$ cat config.mk
export PLATFORM = ihp-sg13g2
export DESIGN_NAME = md_sched_flat
export DESIGN_NICKNAME = d
export VERILOG_FILES = /design/src/rtl/md_sched_if.sv /design/src/rtl/md_sched.sv /design/src/flat_wrapper.sv
export SDC_FILE = /design/constraint.sdc
export NUM_CORES = 1
export LEC_CHECK = 0
export ABC_AREA = 1
export BUFFER_PORTS_ARGS = -buffer_cell sg13g2_buf_4
export CELL_PAD_IN_SITES_DETAIL_PLACEMENT = 1
export CELL_PAD_IN_SITES_GLOBAL_PLACEMENT = 1
export CORE_AREA = 20 20 83 86
export CTS_CLUSTER_SIZE = 8
export DETAILED_ROUTE_END_ITERATION = 16
export DIE_AREA = 0 0 103 106
export PLACE_DENSITY = 0.65
export SLEW_MARGIN = 5
export SYNTH_ARGS = -nofsm -noshare
export SYNTH_HDL_FRONTEND = slang
export SYNTH_SLANG_ARGS = --single-unit
$ cat constraint.sdc
create_clock -name clk -period 2.42 [get_ports clk]
set_input_delay 0.363 -clock clk [delete_from_list [all_inputs] [get_ports clk]]
set_output_delay 0.363 -clock clk [all_outputs]
set_load 0.03 [all_outputs]
$ cat src/rtl/md_sched_if.sv
// E-stage / MD-datapath signal bundle for md_sched.
// MD_SCHED_STAT_EN adds the stall/issue statistics counters to the bundle.
interface md_sched_if;
  logic        e_valid;
  logic [3:0]  e_op;
  logic        e_req;
  logic        d_md_use;
  logic        md_start;
  logic [3:0]  md_op;
  logic        md_we_lo;
  logic        md_we_hi;
  logic        md_commit;
  logic        busy;
  logic        stall;
  logic        proto_err;
`ifdef MD_SCHED_STAT_EN
  logic [31:0] stall_cnt;
  logic [31:0] issue_cnt;

  modport master (
    output e_valid, e_op, e_req, d_md_use,
    input  md_start, md_op, md_we_lo, md_we_hi, md_commit, busy, stall, proto_err,
    input  stall_cnt, issue_cnt
  );
  modport slave (
    input  e_valid, e_op, e_req, d_md_use,
    output md_start, md_op, md_we_lo, md_we_hi, md_commit, busy, stall, proto_err,
    output stall_cnt, issue_cnt
  );
`else
  modport master (
    output e_valid, e_op, e_req, d_md_use,
    input  md_start, md_op, md_we_lo, md_we_hi, md_commit, busy, stall, proto_err
  );
  modport slave (
    input  e_valid, e_op, e_req, d_md_use,
    output md_start, md_op, md_we_lo, md_we_hi, md_commit, busy, stall, proto_err
  );
`endif
endinterface

$ cat src/rtl/md_sched.sv
// Multiply/divide issue, latency and HI/LO hazard controller.
// Optional MD_SCHED_STAT_EN adds saturating stall and issue counters.
module md_sched #(
  parameter int unsigned MUL_LAT = 5,
  parameter int unsigned DIV_LAT = 10
) (
  input  logic       clk,
  input  logic       reset,
  md_sched_if.slave  md
);

  localparam int unsigned MAX_LAT = (MUL_LAT > DIV_LAT) ? MUL_LAT : DIV_LAT;
  localparam int unsigned CNT_W   = (MAX_LAT > 2) ? $clog2(MAX_LAT) : 1;
  localparam logic [CNT_W-1:0] CNT_ONE  = CNT_W'(1);
  localparam logic [CNT_W-1:0] MUL_LOAD = CNT_W'(MUL_LAT - 1);
  localparam logic [CNT_W-1:0] DIV_LOAD = CNT_W'(DIV_LAT - 1);

  typedef enum logic [1:0] {
    S_IDLE,
    S_RUN,
    S_DONE
  } state_e;

  state_e           state_q, state_d;
  logic [CNT_W-1:0] cnt_q, cnt_d;
  logic [3:0]       md_op_q, md_op_d;
  logic             proto_err_q, proto_err_d;

  logic op_calc, op_mul, op_any;
  logic iss, start, we_lo, we_hi, commit, busy, stall;

  always_comb begin
    state_d     = state_q;
    cnt_d       = cnt_q;
    md_op_d     = md_op_q;
    start       = 1'b0;
    we_lo       = 1'b0;
    we_hi       = 1'b0;
    commit      = 1'b0;
    op_calc     = (md.e_op >= 4'd1) && (md.e_op <= 4'd4);
    op_mul      = (md.e_op == 4'd1) || (md.e_op == 4'd2);
    op_any      = (md.e_op >= 4'd1) && (md.e_op <= 4'd6);
    busy        = (state_q != S_IDLE);
    iss         = md.e_valid & ~md.e_req & ~busy;

    unique case (state_q)
      S_IDLE: begin
        if (iss) begin
          if (op_calc) begin
            start   = 1'b1;
            md_op_d = md.e_op;
            cnt_d   = op_mul ? MUL_LOAD : DIV_LOAD;
            state_d = S_RUN;
          end else if (md.e_op == 4'd5) begin
            we_lo = 1'b1;
          end else if (md.e_op == 4'd6) begin
            we_hi = 1'b1;
          end
        end
      end
      S_RUN: begin
        if (cnt_q == CNT_ONE) state_d = S_DONE;
        else                  cnt_d   = cnt_q - CNT_ONE;
      end
      S_DONE: begin
        commit  = 1'b1;
        md_op_d = '0;
        state_d = S_IDLE;
      end
      default: state_d = S_IDLE;
    endcase

    // DONE is still busy, so a D-stage MFHI/MFLO waits until after the commit edge.
    stall       = md.d_md_use & (busy | (iss & op_calc));
    proto_err_d = proto_err_q | (md.e_valid & op_any & busy);
  end

  always_ff @(posedge clk or negedge reset) begin
    if (!reset) begin
      state_q     <= S_IDLE;
      cnt_q       <= '0;
      md_op_q     <= '0;
      proto_err_q <= 1'b0;
    end else begin
      state_q     <= state_d;
      cnt_q       <= cnt_d;
      md_op_q     <= md_op_d;
      proto_err_q <= proto_err_d;
    end
  end

  assign md.md_start  = start;
  assign md.md_op     = md_op_q;
  assign md.md_we_lo  = we_lo;
  assign md.md_we_hi  = we_hi;
  assign md.md_commit = commit;
  assign md.busy      = busy;
  assign md.stall     = stall;
  assign md.proto_err = proto_err_q;

`ifdef MD_SCHED_STAT_EN
  logic [31:0] stall_cnt_q, stall_cnt_d;
  logic [31:0] issue_cnt_q, issue_cnt_d;

  always_comb begin
    stall_cnt_d = stall_cnt_q;
    issue_cnt_d = issue_cnt_q;
    if (stall && (stall_cnt_q != '1)) stall_cnt_d = stall_cnt_q + 32'd1;
    if (start && (issue_cnt_q != '1)) issue_cnt_d = issue_cnt_q + 32'd1;
  end

  always_ff @(posedge clk or negedge reset) begin
    if (!reset) begin
      stall_cnt_q <= '0;
      issue_cnt_q <= '0;
    end else begin
      stall_cnt_q <= stall_cnt_d;
      issue_cnt_q <= issue_cnt_d;
    end
  end

  assign md.stall_cnt = stall_cnt_q;
  assign md.issue_cnt = issue_cnt_q;
`endif

endmodule

$ cat src/flat_wrapper.sv
// flat-port wrapper written by rule: the top's interface ports become plain ports
module md_sched_flat 
#(
  parameter int unsigned MUL_LAT = 5,
  parameter int unsigned DIV_LAT = 10
)
  (clk, reset, md_e_valid, md_e_op, md_e_req, md_d_md_use, md_md_start, md_md_op, md_md_we_lo, md_md_we_hi, md_md_commit, md_busy, md_stall, md_proto_err);
  md_sched_if md_i ();
  input  logic clk;
  input  logic reset;
  input wire logic [$bits(md_i.e_valid)-1:0] md_e_valid;
  input wire logic [$bits(md_i.e_op)-1:0] md_e_op;
  input wire logic [$bits(md_i.e_req)-1:0] md_e_req;
  input wire logic [$bits(md_i.d_md_use)-1:0] md_d_md_use;
  output wire logic [$bits(md_i.md_start)-1:0] md_md_start;
  output wire logic [$bits(md_i.md_op)-1:0] md_md_op;
  output wire logic [$bits(md_i.md_we_lo)-1:0] md_md_we_lo;
  output wire logic [$bits(md_i.md_we_hi)-1:0] md_md_we_hi;
  output wire logic [$bits(md_i.md_commit)-1:0] md_md_commit;
  output wire logic [$bits(md_i.busy)-1:0] md_busy;
  output wire logic [$bits(md_i.stall)-1:0] md_stall;
  output wire logic [$bits(md_i.proto_err)-1:0] md_proto_err;
  assign md_i.e_valid = md_e_valid;
  assign md_i.e_op = md_e_op;
  assign md_i.e_req = md_e_req;
  assign md_i.d_md_use = md_d_md_use;
  assign md_md_start = md_i.md_start;
  assign md_md_op = md_i.md_op;
  assign md_md_we_lo = md_i.md_we_lo;
  assign md_md_we_hi = md_i.md_we_hi;
  assign md_md_commit = md_i.md_commit;
  assign md_busy = md_i.busy;
  assign md_stall = md_i.stall;
  assign md_proto_err = md_i.proto_err;
  md_sched #(.MUL_LAT(MUL_LAT), .DIV_LAT(DIV_LAT)) u_core (.clk(clk), .reset(reset), .md(md_i));
endmodule
# Word level (Yosys, flattened, before mapping)
# Index checks and enable logic that the tools add are counted.
dict set report totals {
  ff_bits 11
  rom_bits 0
  latch_bits 0
  ramBits 0
  output_inout_bits 11
  wordCells 64
  memories 0
}
dict set report op_classes {
  n_mul 0
  n_eq_ne 11
  addsub 1
  n_lt_le_gt_ge 3
  bitwise_logic 10
  muxes 25
  n_reduce_logical 10
  div_mod_pow 0
  n_shift 0
}
# op count
set op_table {}
lappend op_table {{2-to-1 mux 4 bit} 6}
lappend op_table {{case mux 4 bit (2 select lines)} 2}
lappend op_table {{2-to-1 mux 1 bit} 13}
lappend op_table {{equality test 4 x 1 -> 1 bit (second input constant)} 2}
lappend op_table {{equality test 4 x 3 -> 1 bit (second input constant)} 2}
lappend op_table {{<= comparator 4 x 3 -> 1 bit (second input constant)} 2}
lappend op_table {{AND 1 bit} 6}
lappend op_table {{2-to-1 mux 2 bit} 3}
lappend op_table {{!= test 2 x 1 -> 1 bit (second input constant)} 3}
lappend op_table {{AND reduction 3 bit} 2}
lappend op_table {{nonzero test 2 bit} 3}
lappend op_table {{equality test 4 x 2 -> 1 bit (second input constant)} 1}
lappend op_table {{greater-or-equal comparator 4 x 1 -> 1 bit (second input constant)} 1}
lappend op_table {{case mux 2 bit (2 select lines)} 1}
lappend op_table {{AND reduction 4 bit} 1}
lappend op_table {{subtractor 4 x 1 -> 4 bit (second input constant)} 1}
lappend op_table {{equality test 2 x 1 -> 1 bit (second input constant)} 1}
lappend op_table {{equality test 2 bit (second input constant)} 1}
lappend op_table {{logical AND 1 bit} 2}
lappend op_table {{zero test 2 bit} 1}
lappend op_table {{!= test 2 bit (second input constant)} 1}
lappend op_table {{NOT 1 bit} 2}
lappend op_table {{OR 1 bit} 2}
lappend op_table {{logical OR 1 bit} 1}

# Longest topological paths before layout
dict set report depth {
  word_depth 6
  ltp_mapped 9
  ltp_nobuf 9
}

# Least setup slack after synthesis
# Ideal clock, no wire load.
dict set report synth_path {
  path_type {input to output}
  from {input md_e_valid}
  to {output md_md_we_lo}
  t_required_ns 2.057
  slack_ns 1.110
  stages 4
  arrival_time_ns 0.947
  path_cell_list {inv_1 > nor2_1 > nand2_2 > nor4_1}
}
dict set report synth_via {
  elab_chain_len 4
}
# element line
set synth_rtl {}
lappend synth_rtl {{start, declared} flat_wrapper.sv:11} ;# input wire logic [$bits(md_i.e_valid)-1:0] md_e_valid;
lappend synth_rtl {{AND 1 bit (2 in series)} md_sched.sv:44} ;# iss = md.e_valid & ~md.e_req & ~busy;
lappend synth_rtl {{2-to-1 mux 1 bit} md_sched.sv:48} ;# if (iss) begin
lappend synth_rtl {{2-to-1 mux 1 bit} md_sched.sv:46} ;# unique case (state_q)
lappend synth_rtl {{end, declared} flat_wrapper.sv:17} ;# output wire logic [$bits(md_i.md_we_lo)-1:0] md_md_we_lo;
# Every way passes these cells.

# Final worst setup path
dict set report layout_path {
  from {input md_e_valid}
  to {output md_stall}
}
dict set report layout_via {
  elab_chain_len 5
}
# element line
set layout_rtl {}
lappend layout_rtl {{AND 1 bit (2 in series)} md_sched.sv:44}
lappend layout_rtl {{AND 1 bit} md_sched.sv:74} ;# stall = md.d_md_use & (busy | (iss & op_calc));
lappend layout_rtl {{OR 1 bit} md_sched.sv:74}
lappend layout_rtl {{AND 1 bit} md_sched.sv:74}
lappend layout_rtl {{end, declared} flat_wrapper.sv:21} ;# output wire logic [$bits(md_i.stall)-1:0] md_stall;
# Every way passes these cells.

==> flow_summary_export.csv <==
group,metric,value,unit
run_status,outcome,"completed",
routing,routed-via-count,540,
timing,hold_viol,0,
pwr,ir_drop,1.92,mV
die,initial_core_util,0.296,
timing,drv_fanout,0,
routing,first_iter_violations,15,
setup_path,crit_path_start_kind,"primary input",
timing,worstMarginPinSlew,0.259,ns
timing,slew_headroom,0.897,
logic_synthesis,netlist_area,1120,sq um
logic_synthesis,ys_ff_latch,11,
grt,grt_max_degree,9,
timing,rsz0062_at_grt,"false",
final_layout,drive_gt1_frac,0.287,
placement,dp.cells,104,
timing,tns,0,ns
setup_path,critPathRequiredTime,2.06,ns
timing,period_needed,1.37,ns
logic_synthesis,postSynthAreaPerCell,13.3,sq um
run,drv_cap,0,
final_layout,layout_commonest_cell,"nand2_1",
grt,grt_pass1_wl,3800,um
logic_synthesis,ys_seq_area_frac,0.482,
grt,grt_usage,0.0329,
final_layout,fin_cells,108,
final_layout,layout_common_cells,"28 x nand2_1, 19 x buf_4, 12 x inv_1, 11 x dfrbpq_1, 7 x nor2_1",
die,tap_cells,0,
routing,firstDrtPassIters,3,
die,dieHeight,106,um
logic_synthesis,synthCells,84,
die,die_x,103,um
placement,portBuffers,19,
final_layout,diodes,0,
timing,setup_viol_count_final,0,
logic_synthesis,yosysTopAreaCell,"dfrbpq_1",
clock_network,clockRootBuffer,"buf_2",
clock_network,cts_tree,"built",
clock_network,holdBufCountCts,0,
final_layout,syn_to_final_growth,28.2,%
routing,metal2Wirelength,1360,um
timing,drv_slew,0,
logic_synthesis,synthFlopType,"dfrbpq_1",
routing,viasPerCell,5.00,
hold_path,hp-class,"register to register",
routing,wl_metal3,954,um
die,rows,16,
clock_network,post_cts_resize_count,0,
logic_synthesis,synth_nets,93,
grt,grt_pass1_vias,632,
clock_network,cts_sinks,11,
placement,dp.final_hpwl,1930,um
die,io_pins,20,
placement,place_congestion,0.473,
clock_network,post-cts-setup-buffer-count,0,
setup_path,crit_type,"primary input to output pin",
logic_synthesis,synthDominantCellAreaShare,0.482,
routing,route.metal4.wl,0,um
timing,fmax,731,MHz
clock_network,clkTransAtPathRegs,0.07,ns
die,die-area,10900,sq um
grt,grt.overflow.total,0,
clock_network,clock_latency,0.17,ns
die,coreArea,3770,sq um
logic_synthesis,synth_cell_type_count,17,
final_layout,nNetsFinal,118,
setup_path,cp_data_arrival_time,1.00,ns
timing,final.setup_skew,0.00343,ns
timing,fin_crit_sh,0.565,
setup_path,crit_fanout,3,
clock_network,htree_levels,1,
routing,totalWireLength,2310,um
pwr,p_leak,142,nW
pwr,p_per_area,470,nW/um^2
logic_synthesis,synth_area_leaders,"dfrbpq_1 48%, nand2_1 18%, inv_1 5.4%",
routing,drc_errors,0,
grt,grt_antenna_before_repair,0,
logic_synthesis,yosysWarnings,1,
routing,wl_per_cell,21.4,um
routing,ant_nets,0,
clock_network,numCtsBuffers,3,
routing,highest_layer,"Metal3",
setup_path,endpoint_kind,"output pin",
clock_network,clockBufferDepth,2,
==> synth_stat cells (2+ instances only) <==
library cell / n
nor3_1: 2
nor2_1: 7
inv_1: 11
and2_1: 2
nand3_1: 6
o21ai_1: 2
nand2_1: 28
dfrbpq_1: 11
nor2_2: 3
nand2_2: 5
==> path summary, 6_finish.rpt <==
| path | startpoint | endpoint | slack [ns] | cells after the start |
|---|---|---|---|---|
| worst max-delay path | md_e_valid | md_stall | 1.05 | 9 |
| worst min-delay path | u_core.md.md_op[3]$_DFFE_PN0P_ | u_core.md.md_op[3]$_DFFE_PN0P_ | 0.29 | 1 |
| worst max register to register | u_core.state_q[0]$_DFFE_PN0P_ | u_core.cnt_q[2]$_DFFE_PN0P_ | 1.48 | 6 |
| worst min register to register | u_core.md.md_op[3]$_DFFE_PN0P_ | u_core.md.md_op[3]$_DFFE_PN0P_ | 0.29 | 1 |
| max in group asynchronous | reset | u_core.md.md_op[2]$_DFFE_PN0P_ | 1.72 | 2 |
| min in group asynchronous | reset | u_core.state_q[1]$_DFFE_PN0P_ | 0.37 | 1 |
==> power by group <==
group | internal [mW] | switching (mW)
Combinational | 0.0979 | 0.153
Clock | 0.0261 | 0.0393
Sequential | 0.327 | 0.0302
==> layout make-up <==
cell class / count / area (sq um)
Fill cell: 294 / 2340
Timing Repair Buffer: 20 / 283
Multi-Input combinational cell: 61 / 512
Inverter: 12 / 67.1
Clock inverter: 1 / 5.44
Clock buffer: 3 / 27.2
Sequential cell: 11 / 539
==> registers in the layout, summed over array words and instances (netlist names) <==
register	count
u_core.state_q	2
u_core.md.md_op	4
u_core.md.proto_err	1
u_core.cnt_q	4
==> per-layer routing <==
metal,vias up,global-route usage
Metal5,-,0
Metal4,0,0
Metal3,0,0.0523
Metal2,225,0.0841
Metal1,315,-
==> per-stage QoR <==
stage / worst slack (ns) / total power [mW] / util / instance area (sq um) / hold slack (ns)
2_1_floorplan: 1.11 / 0.524 / - / 1120 / 0.280
3_3_place_gp: 1.08 / 0.617 / 0.371 / 1400 / 0.273
3_5_place_dp: 1.05 / 0.620 / 0.371 / 1400 / 0.274
4_1_cts: 1.05 / 0.684 / 0.380 / 1430 / 0.296
5_1_grt: 0.979 / 0.725 / 0.380 / 1430 / 0.306
6_report: 1.05 / 0.674 / 0.380 / 1430 / 0.292
==> critical path, cell delays in order <==
cell and delay, ns:
buf_4 0.06, inv_1 0.04, nor2_1 0.08, nand2_2 0.08, nor2_2 0.06, nand2_2 0.08
nand2_2 0.05, and2_1 0.09, buf_4 0.10
==> cells by family after synthesis <==
kind of cell | synth area share
AO/OA/AOI/OAI | 0.0357
buffers and inverters | 0.0601
flip-flops | 0.482
AND/OR/NAND/NOR | 0.422
Note: power is estimated with default switching activity, not from simulation.
